==> config.mk <==
export PLATFORM = asap7
export DESIGN_NAME = fft_job_scheduler_flat
export DESIGN_NICKNAME = d
export VERILOG_FILES = /design/src/rtl/fft_job_scheduler_if.sv /design/src/rtl/fft_job_scheduler.sv /design/src/flat_wrapper.sv
export SDC_FILE = /design/constraint.sdc
export NUM_CORES = 1
export LEC_CHECK = 0
export ABC_AREA = 1
export BUFFER_PORTS_ARGS = -buffer_cell BUFx2_ASAP7_75t_R
export CAP_MARGIN = 30
export CORE_UTILIZATION = 59
export CORNER = BC
export DETAILED_ROUTE_END_ITERATION = 6
export PLACE_DENSITY = 0.82
export REMOVE_ABC_BUFFERS = 1
export SLEW_MARGIN = 20
export SYNTH_ARGS = -nofsm -noshare
export SYNTH_HDL_FRONTEND = slang
export SYNTH_SLANG_ARGS = --single-unit
==> constraint.sdc <==
# times in ps, capacitances in fF
create_clock -name clk -period 320 [get_ports clk]
set_clock_uncertainty 20 [all_clocks]
set_input_delay 32 -clock clk [delete_from_list [all_inputs] [get_ports clk]]
set_output_delay 32 -clock clk [all_outputs]
set_load 10 [all_outputs]
==> src/rtl/fft_job_scheduler_if.sv <==
// Handshake bundle between the FFT job scheduler (master) and the frame FIFOs / FFT core / demux (slave).
interface fft_job_scheduler_if #(
  parameter int unsigned NUM_REQ = 6,
  parameter int unsigned SEL_W   = 3
);
  logic [NUM_REQ-1:0] req;
  logic [NUM_REQ-1:0] grant_start;
  logic               fft_start;
  logic               fft_out_valid;
  logic               fft_edone;
  logic [SEL_W-1:0]   mux_sel;
  logic [SEL_W-1:0]   dmux_sel;
  logic               busy;
  logic [NUM_REQ-1:0] done_pulse;
  logic               frame_err;
  logic               wdt_err;
  logic               fft_abort;

  modport master (
    input  req, fft_out_valid, fft_edone,
    output grant_start, fft_start, mux_sel, dmux_sel, busy,
           done_pulse, frame_err, wdt_err, fft_abort
  );

  modport slave (
    output req, fft_out_valid, fft_edone,
    input  grant_start, fft_start, mux_sel, dmux_sel, busy,
           done_pulse, frame_err, wdt_err, fft_abort
  );
endinterface

==> src/rtl/fft_job_scheduler.sv <==
// Round-robin scheduler sharing one FFT engine among NUM_REQ frame sources.
// Define FFT_WDT_EN to add a RUN-state watchdog that aborts a stalled FFT job.
module fft_job_scheduler #(
  parameter int unsigned NUM_REQ    = 6,
  parameter int unsigned SEL_W      = 3,
  parameter int unsigned FRAME_LEN  = 128,
  parameter int unsigned CNT_W      = 8,
  parameter int unsigned WDT_CYCLES = 4096
) (
  input logic                clk,
  input logic                rst,
  fft_job_scheduler_if.master bus
);

  typedef enum logic [1:0] {IDLE, LOAD, RUN} state_t;

  state_t             state_q, state_d;
  logic [SEL_W-1:0]   sel_q, sel_d;
  logic [SEL_W-1:0]   last_q, last_d;
  logic [SEL_W-1:0]   mux_q, mux_d;
  logic [SEL_W-1:0]   dmux_q, dmux_d;
  logic [CNT_W-1:0]   cnt_q, cnt_d, cnt_inc;
  logic [NUM_REQ-1:0] grant_q, grant_d;
  logic [NUM_REQ-1:0] done_q, done_d;
  logic               start_q, start_d;
  logic               busy_q, busy_d;
  logic               ferr_q, ferr_d;
  logic [SEL_W-1:0]   winner, idx;
  logic               found;

`ifdef FFT_WDT_EN
  localparam int unsigned WDT_W = $clog2(WDT_CYCLES + 1);
  logic [WDT_W-1:0] wdt_q, wdt_d;
  logic             wdt_err_q, wdt_err_d;
`else
  logic unused_wdt_cfg;
  assign unused_wdt_cfg = (WDT_CYCLES == 0);
`endif

  // First requesting source above last_grant, wrapping modulo NUM_REQ
  always_comb begin
    found  = 1'b0;
    winner = '0;
    idx    = '0;
    for (int unsigned i = 1; i <= NUM_REQ; i++) begin
      idx = SEL_W'((32'(last_q) + i) % NUM_REQ);
      if (!found && bus.req[idx]) begin
        found  = 1'b1;
        winner = idx;
      end
    end
  end

  assign cnt_inc = (bus.fft_out_valid && (cnt_q != CNT_W'(FRAME_LEN))) ? cnt_q + CNT_W'(1) : cnt_q;

  always_comb begin
    state_d = state_q;
    sel_d   = sel_q;
    last_d  = last_q;
    mux_d   = mux_q;
    dmux_d  = dmux_q;
    cnt_d   = cnt_q;
    grant_d = '0;
    start_d = 1'b0;
    done_d  = '0;
    ferr_d  = 1'b0;
`ifdef FFT_WDT_EN
    wdt_d     = wdt_q;
    wdt_err_d = 1'b0;
`endif
    case (state_q)
      IDLE: begin
        // Start pulses are registered on this edge so they land in the LOAD cycle
        if (found) begin
          sel_d   = winner;
          mux_d   = winner;
          last_d  = winner;
          grant_d = NUM_REQ'(1) << winner;
          start_d = 1'b1;
          state_d = LOAD;
        end
      end
      LOAD: begin
        dmux_d  = sel_q;
        cnt_d   = '0;
        state_d = RUN;
`ifdef FFT_WDT_EN
        wdt_d   = '0;
`endif
      end
      RUN: begin
        cnt_d = cnt_inc;
`ifdef FFT_WDT_EN
        wdt_d = wdt_q + WDT_W'(1);
`endif
        if (bus.fft_edone) begin
          if (cnt_inc == CNT_W'(FRAME_LEN)) done_d = NUM_REQ'(1) << sel_q;
          else                              ferr_d = 1'b1;
          state_d = IDLE;
        end
`ifdef FFT_WDT_EN
        else if (wdt_q == WDT_W'(WDT_CYCLES - 1)) begin
          wdt_err_d = 1'b1;
          state_d   = IDLE;
        end
`endif
      end
      default: state_d = IDLE;
    endcase
    busy_d = (state_d != IDLE);
  end

  always_ff @(posedge clk or posedge rst) begin
    if (rst) begin
      state_q <= IDLE;
      sel_q   <= '0;
      last_q  <= SEL_W'(NUM_REQ - 1);
      mux_q   <= '0;
      dmux_q  <= '0;
      cnt_q   <= '0;
      grant_q <= '0;
      start_q <= 1'b0;
      done_q  <= '0;
      ferr_q  <= 1'b0;
      busy_q  <= 1'b0;
`ifdef FFT_WDT_EN
      wdt_q     <= '0;
      wdt_err_q <= 1'b0;
`endif
    end else begin
      state_q <= state_d;
      sel_q   <= sel_d;
      last_q  <= last_d;
      mux_q   <= mux_d;
      dmux_q  <= dmux_d;
      cnt_q   <= cnt_d;
      grant_q <= grant_d;
      start_q <= start_d;
      done_q  <= done_d;
      ferr_q  <= ferr_d;
      busy_q  <= busy_d;
`ifdef FFT_WDT_EN
      wdt_q     <= wdt_d;
      wdt_err_q <= wdt_err_d;
`endif
    end
  end

  assign bus.grant_start = grant_q;
  assign bus.fft_start   = start_q;
  assign bus.mux_sel     = mux_q;
  assign bus.dmux_sel    = dmux_q;
  assign bus.busy        = busy_q;
  assign bus.done_pulse  = done_q;
  assign bus.frame_err   = ferr_q;
`ifdef FFT_WDT_EN
  assign bus.wdt_err     = wdt_err_q;
  assign bus.fft_abort   = wdt_err_q;
`else
  assign bus.wdt_err     = 1'b0;
  assign bus.fft_abort   = 1'b0;
`endif

endmodule

==> src/flat_wrapper.sv <==
// flat-port wrapper written by rule: the top's interface ports become plain ports
module fft_job_scheduler_flat 
#(
  parameter int unsigned NUM_REQ    = 6,
  parameter int unsigned SEL_W      = 3,
  parameter int unsigned FRAME_LEN  = 128,
  parameter int unsigned CNT_W      = 8,
  parameter int unsigned WDT_CYCLES = 4096
)
  (clk, rst, bus_req, bus_fft_out_valid, bus_fft_edone, bus_grant_start, bus_fft_start, bus_mux_sel, bus_dmux_sel, bus_busy, bus_done_pulse, bus_frame_err, bus_wdt_err, bus_fft_abort);
  fft_job_scheduler_if #(.NUM_REQ(NUM_REQ), .SEL_W(SEL_W)) bus_i ();
  input logic clk;
  input logic rst;
  input wire logic [$bits(bus_i.req)-1:0] bus_req;
  input wire logic [$bits(bus_i.fft_out_valid)-1:0] bus_fft_out_valid;
  input wire logic [$bits(bus_i.fft_edone)-1:0] bus_fft_edone;
  output wire logic [$bits(bus_i.grant_start)-1:0] bus_grant_start;
  output wire logic [$bits(bus_i.fft_start)-1:0] bus_fft_start;
  output wire logic [$bits(bus_i.mux_sel)-1:0] bus_mux_sel;
  output wire logic [$bits(bus_i.dmux_sel)-1:0] bus_dmux_sel;
  output wire logic [$bits(bus_i.busy)-1:0] bus_busy;
  output wire logic [$bits(bus_i.done_pulse)-1:0] bus_done_pulse;
  output wire logic [$bits(bus_i.frame_err)-1:0] bus_frame_err;
  output wire logic [$bits(bus_i.wdt_err)-1:0] bus_wdt_err;
  output wire logic [$bits(bus_i.fft_abort)-1:0] bus_fft_abort;
  assign bus_i.req = bus_req;
  assign bus_i.fft_out_valid = bus_fft_out_valid;
  assign bus_i.fft_edone = bus_fft_edone;
  assign bus_grant_start = bus_i.grant_start;
  assign bus_fft_start = bus_i.fft_start;
  assign bus_mux_sel = bus_i.mux_sel;
  assign bus_dmux_sel = bus_i.dmux_sel;
  assign bus_busy = bus_i.busy;
  assign bus_done_pulse = bus_i.done_pulse;
  assign bus_frame_err = bus_i.frame_err;
  assign bus_wdt_err = bus_i.wdt_err;
  assign bus_fft_abort = bus_i.fft_abort;
  fft_job_scheduler #(.NUM_REQ(NUM_REQ), .SEL_W(SEL_W), .FRAME_LEN(FRAME_LEN), .CNT_W(CNT_W), .WDT_CYCLES(WDT_CYCLES)) u_core (.clk(clk), .rst(rst), .bus(bus_i));
endmodule
==> Word level (Yosys, flattened, before mapping) <==
Index checks and enable logic that the tools add are counted.
{ "totals": {"register_bits": 34, "input_bits": 10, "out_inout_bits": 23, "word_cells": 89} }
{ "classes": {"n_addsub": 7, "n_div": 6, "magnitude_cmp": 6, "n_eq_ne": 4, "n_shift": 2, "muxes": 39, "reduce_logical": 15} }
{ "op_table": {"columns": ["op", "count"], "rows": [
  ["32-bit by 3-bit modulo with 32-bit output (second input constant)", 6],
  ["6-bit 2-to-1 mux", 5],
  ["3-bit by 4-bit < comparator with 1-bit output (second input constant)", 6],
  ["1-bit binary-select mux with 3-bit select", 6],
  ["3-bit 2-to-1 mux", 6],
  ["1-bit 2-to-1 mux", 17],
  ["8-bit one-hot mux with 2 select lines", 1],
  ["3-bit by 3-bit adder with 4-bit output (second input constant)", 3],
  ["1-bit by 3-bit << shifter with 6-bit output (first input constant)", 2],
  ["3-bit by 2-bit adder with 4-bit output (second input constant)", 2],
  ["8-bit by 1-bit adder with 8-bit output (second input constant)", 1],
  ["8-bit equality test (second input constant)", 1],
  ["8-bit 2-to-1 mux", 1],
  ["8-bit inequality test (second input constant)", 1],
  ["1-bit logical AND", 6],
  ["2-bit one-hot mux with 3 select lines", 1],
  ["1-bit logical NOT", 5],
  ["3-bit by 1-bit adder with 4-bit output (second input constant)", 1],
  ["2-bit 2-to-1 mux", 2],
  ["2-bit nonzero test", 2],
  ["2-bit by 1-bit equality test with 1-bit output (second input constant)", 1],
  ["2-bit equality test (second input constant)", 1],
  ["2-bit logical NOT", 1],
  ["2-bit AND reduction", 1]
]} }

==> Depth between registers and ports, before layout <==
Gate-level depths: netlist of run 1.
{ "depth": {"ltp_word": 23, "ltp_mapped": 15, "depth_no_buf": 14} }

==> Worst setup path before layout of run 1 <==
OpenSTA, ideal clock, no wires.
{ "synth_timing": {"path_type": "flip-flop to flip-flop", "start": "register u_core.last_q[1]", "end": "register u_core.grant_q[4] (netlist: u_core.bus.grant_start[4])", "setup_time_ps": 15.0, "t_arrival_ps": 252.9, "t_required_ps": 285.0, "path_slack_ps": 32.1, "stages_incl_launch_ff": 13, "path_buffers": 2, "period_less_slack_ps": 287.9, "cell_sequence": "DFFASRHQNx1 -> BUFx12f -> XOR2x1 -> OAI21x1 -> INVx4 -> NOR2x2 -> NOR3x2 -> NAND3x2 -> NOR2x1 -> AOI21x1 -> BUFx6f -> OAI21x1 -> NOR2x1"} }
{ "synth_via": {"elab_chain_cells": 23, "elab_cells_between_ends": 49, "cone_classes": "6 x add/sub; 6 x div; 1 x shift; 26 x mux; 10 x reduce/logical"} }
{ "synth_lines": {"columns": ["element", "line", "rtl"], "rows": [
  ["from (decl)", "fft_job_scheduler.sv:19", "logic [SEL_W-1:0] last_q, last_d;"],
  ["from (signal assigned)", "fft_job_scheduler.sv:117", "last_q <= SEL_W'(NUM_REQ - 1);"],
  ["from (signal assigned)", "fft_job_scheduler.sv:133", "last_q <= last_d;"],
  ["3-bit by 1-bit adder with 4-bit output", "fft_job_scheduler.sv:46", "idx = SEL_W'((32'(last_q) + i) % NUM_REQ);"],
  ["32-bit by 3-bit modulo with 32-bit output", "fft_job_scheduler.sv:46", null],
  ["1-bit binary-select mux with 3-bit select", "fft_job_scheduler.sv:47", "if (!found && bus.req[idx]) begin"],
  ["1-bit 2-to-1 mux (not written as such)", "fft_job_scheduler.sv:47", null],
  ["1-bit 2-to-1 mux", "fft_job_scheduler.sv:47", null],
  ["1-bit logical NOT", "fft_job_scheduler.sv:47", null],
  ["1-bit logical AND", "fft_job_scheduler.sv:47", null],
  ["1-bit 2-to-1 mux", "fft_job_scheduler.sv:47", null],
  ["[... 8 more ...]", null, null],
  ["1-bit 2-to-1 mux", "fft_job_scheduler.sv:47", null],
  ["1-bit logical NOT", "fft_job_scheduler.sv:47", null],
  ["1-bit logical AND", "fft_job_scheduler.sv:47", null],
  ["3-bit 2-to-1 mux", "fft_job_scheduler.sv:47", null],
  ["1-bit by 3-bit << shifter with 6-bit output", "fft_job_scheduler.sv:78", "grant_d = NUM_REQ'(1) << winner;"],
  ["6-bit 2-to-1 mux *", "fft_job_scheduler.sv:74", "if (found) begin"],
  ["6-bit 2-to-1 mux *", "fft_job_scheduler.sv:71", "case (state_q)"],
  ["via u_core.grant_d[4]", "fft_job_scheduler.sv:23", "logic [NUM_REQ-1:0] grant_q, grant_d;"],
  ["to (signal assigned)", "fft_job_scheduler.sv:137", "grant_q <= grant_d;"],
  ["to (decl)", "fft_job_scheduler.sv:23", null]
]} }
The timed path passes the listed nets; every way through them passes the cells marked *. The select of a mux whose other input is x is not followed.
A chain may end at the register's enable or synchronous reset.

==> Worst setup path after layout of run 1 <==
{ "layout_timing": {"start": "register u_core.last_q[2]", "end": "register u_core.grant_q[5] (netlist: u_core.bus.grant_start[5])"} }
The elaborated chain is that of the path after synthesis.

==> impl_metrics.json, run 1 <==
{
  "outcome": "completed",
  "cp.arrival_ps": 317,
  "dieArea_um2": 95.4,
  "fmax_mhz": 3230,
  "power_mw": 1.34,
  "synth-seq-cells": 32,
  "antennaDiodeCount": 0,
  "gr-total-overflow": 0,
  "syn-cell-area_um2": 35.6,
  "switching_share_pct": 59.4,
  "regToRegSetupSlack_ps": 10,
  "hold_violations": 0,
  "grt_pass1_wl_um": 956,
  "setup_slack_ps": 10.1,
  "final-seq-area_um2": 12.1,
  "dr.pass1.iters": 4,
  "num_vias": 2383,
  "ir_worst_vdd_mv": 6.76,
  "synthCells": 271,
  "min-delay-start": "bus_fft_edone",
  "dpl.hpwl_um": 479,
  "grt_pass1_vias": 2156,
  "place_ws_ps": 16.0,
  "synthTopCellsByArea": "DFFASRHQNx1 34%, NAND2x1 8.4%, OAI21x1 7.5%, NOR2x1 7.4%, INVx1 6.4%",
  "ys_seq_area_share_pct": 34.1,
  "endpoint_kind": "flop",
  "power_frac_clock_pct": 7.2,
  "ys_warn_count": 1,
  "min_period_ps": 310,
  "grt_max_degree": 24,
  "wire_per_inst_um": 1.43,
  "synthDominantCellAreaShare_pct": 34.1,
  "nets": 352,
  "ios": 33,
  "period_share_pct": 96.9,
  "holdWs_ps": 8.36,
  "fillers": 304,
  "criticalPathCategory": "reg -> reg",
  "cp-start-kind": "flop",
  "slew_violations": 0,
  "numClockSinks": 32,
  "rsz0062_at_grt": "false",
  "yosysTopAreaCell": "DFFASRHQNx1",
  "min_path_cells": 4,
  "synth.distinct_cells": 37,
  "drive_above_1_share_pct": 25.7,
  "core_area_um2": 58.4,
  "first_iter_violations": 16,
  "numCtsBuffers": 5,
  "yosysMostFrequentCell": "INVx1",
  "die_x_um": 9.77,
  "clockBufferDepth": 2,
  "fin_util_pct": 70.8,
  "setup_viol": 0,
  "r2r_end": "u_core.bus.grant_start[5]",
  "yosys-top-cells-count": "52 x INVx1, 34 x NAND2x1, 32 x DFFASRHQNx1",
  "grt_use_total_pct": 7.64,
  "min_delay_worst_endpoint": "u_core.bus.frame_err",
  "reg2reg_depth": 13,
  "seqPwrFrac_pct": 14.9,
  "internal_power_mw": 0.542,
  "timing.rr.start": "u_core.last_q[2]",
  "switching_power_mw": 0.795,
  "p_per_area_nw_per_um2": 32300,
  "async_flop_share_pct": 100,
  "viasPerCell": 5.99,
  "cts_tree": "built",
  "num_rows": 28,
  "combPwrFrac_pct": 77.9,
  "p_leak_nw": 20.1,
  "synthFlopType": "DFFASRHQNx1",
  "worstPathRequired_ps": 327,
  "finalWirelength_um": 571,
  "htree_levels": 2,
  "clk_latency_ps": 37,
  "slew-limit-headroom_pct": 79.0,
  "multi_input_area_um2": 19.5,
  "initial_utilization_pct": 60.9,
  "hold_path.class": "in -> reg",
  "syn_avg_cell_area_um2": 0.131,
  "clockRootBuffer": "BUFx2",
  "syn_to_final_growth_pct": 16.2,
  "antenna_left": 0,
  "crit_fanout": 5,
  "gp_congestion": 0.536,
  "worstMarginPinSlew_ps": 67.2,
  "drc": 0,
  "die_h_um": 9.77,
  "drv_cap": 0,
  "clkSlewWorstSetupHoldPaths_ps": 23,
  "io_buffers": 30
}
-- power groups by stage --
stage               registers (mW)  logic [mW]  clock network, mW
floorplan                    0.229       0.871                  0
global placement             0.203        1.01                  0
detailed placement           0.202        1.02                  0
CTS                          0.199        1.02             0.0961
global route                 0.201        1.08              0.100
finish                       0.199        1.04             0.0959
-- per-stage QoR --
stage	cells	TNS, ps	instance area [um^2]
after floorplan	295	-410	35.8
after global placement	386	0	40.1
after detailed placement	386	0	40.1
after CTS	396	0	41.0
after global routing	398	0	41.3
final	398	0	41.3
-- placed cells by master, fill, tap and decap left out --
| cell | count |
|---|---|
| INVx1 | 52 |
| BUFx2 | 38 |
| NAND2x1 | 34 |
| DFFASRHQNx1 | 32 |
| TIEHIx1 | 32 |
| NOR2x1 | 28 |
| OAI21x1 | 23 |
| NAND3x1 | 11 |
| AOI21x1 | 10 |
| XOR2x2 | 8 |
| NOR2x2 | 7 |
| AND2x2 | 7 |
| NOR3x1 | 7 |
| AO22x1 | 6 |
| OR4x1 | 5 |
| BUFx3 | 5 |
| AND3x1 | 4 |
| OR2x2 | 4 |
| AO21x1 | 4 |
| INVx2 | 3 |
| NAND2x2 | 3 |
| INVx4 | 2 |
| OAI22x1 | 2 |
| TIELOx1 | 2 |
| BUFx6f | 2 |
| INVx6 | 1 |
| INVx3 | 1 |
| OA21x2 | 1 |
| AO21x2 | 1 |
| XOR2x1 | 1 |
| NOR3x2 | 1 |
| AND3x2 | 1 |
| NAND3x2 | 1 |
| OA31x2 | 1 |
| AND4x1 | 1 |
| BUFx12 | 1 |
-- cells by family (layout without fill, tap and decap cells) --
family          count (synthesis)  after routing  share of synthesized area (%)
compound gates                 48             48                           16.0
xor+xnor                        9              9                           4.10
buf+inv                        66            105                           11.1
flops                          32             32                           34.1
other cells                     2             34                          0.246
simple gates                  114            114                           34.5
-- critical path, stage by stage, from the launching register on --
cell and delay, ps:
DFFASRHQNx1 68, INVx6 16, NOR2x2 17, NOR2x1 16, NOR2x1 11, INVx1 15, AND3x1 23, AO21x2 19
INVx1 17, NAND3x1 20, NOR2x1 15, INVx1 15, NAND3x1 13, NOR2x1 9
-- how the worst max path moves through the flow --
| stage | start | endpoint | slack [ps] | cells past startpoint |
|---|---|---|---|---|
| floorplan | u_core.last_q[1] | u_core.bus.grant_start[4] | -45 | 11 |
| global placement | u_core.last_q[2] | u_core.bus.grant_start[4] | 18 | 13 |
| detailed placement | u_core.last_q[1] | u_core.bus.grant_start[5] | 16 | 12 |
| CTS | u_core.last_q[1] | u_core.bus.grant_start[5] | 12 | 12 |
| global route | u_core.last_q[2] | u_core.bus.grant_start[4] | 0.4 | 13 |
| finish | u_core.last_q[2] | u_core.bus.grant_start[5] | 10 | 13 |
-- routing by layer --
metal  share of wire [%]  vias to the layer above  track usage [%]  wire, um
M1                     -                      941                -         -
M2                    39                     1287             18.0       220
M3                    50                      134             15.0       283
M4                   9.5                       21             2.53        54
M5                   2.5                        0             1.76        14
M6                     0                        0                0         0
M7                     0                        -                0         0
-- repair_timing --
action,in CTS,in global routing
setup endpoints to repair,0,2
endpoints found under the hold margin,11,0
gates resized for setup,0,2
setup buffers,0,2
hold buffers,3,0
-- final cells by class --
class | count | area share [%]
multi-input combinational | 171 | 47.3
sequential | 32 | 29.3
timing repair buffer | 40 | 7.58
inverter | 58 | 6.60
tap | 56 | 3.95
tie | 34 | 3.60
clock buffer | 6 | 1.45
clock inverter | 1 | 0.212
-- registers in the layout, indices dropped and copies added (netlist names) --
signal                  cells
u_core.bus.done_pulse       6
u_core.last_q               3
u_core.sel_q                2
u_core.cnt_q                8
u_core.state_q              1
u_core.bus.fft_start        1
u_core.bus.frame_err        1
u_core.bus.dmux_sel         3
u_core.bus.busy             1
u_core.bus.grant_start      6
Note: power is estimated with default switching activity, not from simulation.
==> run 2, diff against run 1 <==
ABC_AREA = not set   (was 1)
CELL_PAD_IN_SITES_DETAIL_PLACEMENT = 1   (was not set)
CELL_PAD_IN_SITES_GLOBAL_PLACEMENT = 2   (was not set)
CORE_UTILIZATION = 38   (was 59)
PLACE_DENSITY = not set   (was 0.82)
PLACE_DENSITY_LB_ADDON = 0.1   (was not set)
==> run 2 against run 1 <==
  * Routed wire length up 33%
  * Cell count down 1.3%
  * Setup slack better by 2.0 ps
  * Via count up 10%
  * Die area up 37%
  * Register-to-register slack better by 2 ps
  * Sequential cell count unchanged
  * Cell area down 5.0%
  * Global-route usage down 0.40 points
  * Worst hold slack worse by 3.2 ps
  * First-iteration DRC count rose to 5.1 times the previous value
  * Utilization down 25 points
==> impl_metrics.json, run 2 <==
{
  "outcome": "completed",
  "numClockSinks": 32,
  "globalRoutem4Util_pct": 1.65,
  "p_leak_nw": 19.2,
  "initial_utilization_pct": 39.2,
  "fillers": 590,
  "num_rows": 34,
  "yosysTopAreaCell": "DFFASRHQNx1",
  "drc": 0,
  "synth-seq-cells": 32,
  "place_ws_ps": 7.57,
  "clk_latency_ps": 37,
  "io_buffers": 30,
  "criticalPathCategory": "reg -> reg",
  "min_path_cells": 4,
  "slew_violations": 0,
  "synthTopCellsByArea": "DFFASRHQNx1 36%, AO21x1 5.7%, AND2x2 4.7%, INVx1 4.4%, AND3x1 3.9%",
  "antenna_left": 0,
  "synthCells": 261,
  "final-seq-area_um2": 12.1,
  "grt_busiest_layer": "M2",
  "dieArea_um2": 131,
  "core_area_um2": 86.3,
  "worstMarginPinSlew_ps": 147,
  "nets": 334,
  "m2_usage_pct": 16.6,
  "mostFrequentLayoutCells": "39 x BUFx2, 34 x INVx1, 32 x DFFASRHQNx1, 32 x TIEHIx1, 22 x AO21x1",
  "synth.distinct_cells": 38,
  "holdWs_ps": 5.15,
  "largest_reg_flops": 8,
  "grtUsagem3_pct": 14.9,
  "dpl.hpwl_um": 576,
  "period_share_pct": 96.2,
  "num_vias": 2625,
  "finalWirelength_um": 760,
  "grt_pass1_vias": 2522,
  "async_flop_share_pct": 100,
  "ys_warn_count": 1,
  "fmax_mhz": 3250,
  "dr.pass1.iters": 5,
  "viasPerCell": 6.68,
  "fin_util_pct": 45.5,
  "worstPathRequired_ps": 325,
  "cp-start-kind": "flop",
  "gr-total-overflow": 0,
  "cts_tree": "built",
  "endpoint_kind": "flop",
  "clockRootBuffer": "BUFx2",
  "hold_violations": 0,
  "rsz0062_at_grt": "false",
  "htree_levels": 2,
  "min_period_ps": 308,
  "die_x_um": 11.4,
  "crit_fanout": 12,
  "ios": 33,
  "antennaDiodeCount": 0,
  "reg2reg_depth": 10,
  "syn_avg_cell_area_um2": 0.129,
  "hold_path.class": "in -> reg",
  "synthFlopType": "DFFASRHQNx1",
  "gp_congestion": 0.534,
  "clkSlewWorstSetupHoldPaths_ps": 23,
  "grt_use_total_pct": 7.25,
  "ir_worst_vdd_mv": 6.74,
  "clockBufferDepth": 2,
  "yosysMostFrequentCell": "INVx1",
  "final_common_cell": "BUFx2",
  "synthDominantCellAreaShare_pct": 35.9,
  "power_mw": 1.24,
  "yosys-top-cells-count": "34 x INVx1, 32 x DFFASRHQNx1, 22 x AO21x1",
  "regToRegSetupSlack_ps": 12,
  "first_iter_violations": 81,
  "setup_slack_ps": 12.1,
  "p_per_area_nw_per_um2": 31600,
  "setup_viol": 0,
  "die_h_um": 11.4,
  "drv_cap": 0,
  "multi_input_area_um2": 17.8,
  "wire_per_inst_um": 1.93,
  "slew-limit-headroom_pct": 54.1,
  "regMostFlops": "u_core.cnt_q",
  "numCtsBuffers": 5,
  "syn-cell-area_um2": 33.8,
  "syn_to_final_growth_pct": 16.2,
  "grt_max_degree": 23,
  "ys_seq_area_share_pct": 35.9,
  "grt_pass1_wl_mm": 1.25,
  "cp.arrival_ps": 313,
  "drive_above_1_share_pct": 29.5
}
run 2: cell count changes in the layout (fill, tap and decap cells not counted), moves of 7 or more:
| cell | delta |
|---|---|
| AND3x1 | +11 |
| XOR2x2 | -7 |
| AO32x1 | +11 |
| NOR2x1 | -22 |
| NOR2x2 | -7 |
| NAND3x1 | -11 |
| OA21x2 | +8 |
| AND2x2 | +11 |
| NAND2x1 | -23 |
| INVx1 | -18 |
| OR3x1 | +11 |
| AO21x1 | +18 |
| AND4x1 | +11 |
| OAI21x1 | -16 |
run 2: power breakdown:
group / switching, mW / internal, mW / total (mW) / leakage [nW]
Sequential: 0.0415 / 0.176 / 0.218 / 3.43
Clock: 0.0525 / 0.0477 / 0.100 / 0.538
Combinational: 0.549 / 0.374 / 0.922 / 15.2
run 2: worst paths after layout:
check / start / end
worst max-delay path: u_core.last_q[2] / u_core.bus.grant_start[5]
worst min-delay path: bus_fft_out_valid / u_core.cnt_q[0]
worst max register to register: u_core.last_q[2] / u_core.bus.grant_start[5]
worst min register to register: u_core.sel_q[0] / u_core.bus.done_pulse[2]
max in group asynchronous: rst / u_core.cnt_q[7]
min in group asynchronous: rst / u_core.cnt_q[0]
run 2: layer usage:
metal | routed length (um) | up-vias
M1 | - | 1016
M2 | 314 | 1497
M3 | 385 | 94
M4 | 39 | 18
M5 | 21 | 0
M6 | 0 | 0
M7 | 0 | -
run 2: layout make-up:
type,instances,share of cell area [%]
Tap cell,68,5.05
Tie cell,34,3.79
Clock buffer,7,1.71
Multi-Input combinational cell,171,45.4
Sequential cell,32,30.9
Inverter,38,4.53
Timing Repair Buffer,42,8.43
Clock inverter,1,0.186
run 2: worst max-delay path, cell delays in order, from the launching register on:
cell	delay, ps
DFFASRHQNx1	45
BUFx6f	19
XOR2x2	30
OR3x1	17
AND4x1	26
AND4x1	29
BUFx3	17
AND3x1	21
AO32x1	28
OR2x2	20
AND3x1	19
run 2: through the flow:
| stage | area, um^2 | TNS, ps | cells |
|---|---|---|---|
| 2_1_floorplan | 33.2 | -91.1 | 275 |
| 4_1_cts | 39.1 | 0 | 392 |
| 3_5_place_dp | 38.2 | 0 | 381 |
| 6_report | 39.2 | 0 | 393 |
| 3_3_place_gp | 38.2 | 0 | 381 |
| 5_1_grt | 39.2 | 0 | 393 |
run 2: kinds of logic after synthesis:
group / after synthesis / synth area share [%]
XOR/XNOR: 3 / 1.47
flip-flops: 32 / 35.9
AO/OA/AOI/OAI: 74 / 25.3
AND/OR/NAND/NOR: 94 / 25.9
buffers and inverters: 56 / 11.1
other: 2 / 0.259
run 2: timing repair:
action / 4_1_cts / 5_1_grt
hold buffers: 3 / 0
resized for setup: 0 / 1
setup endpoints to repair: 0 / 8
setup buffers: 0 / 1
hold endpoints to repair: 4 / 0
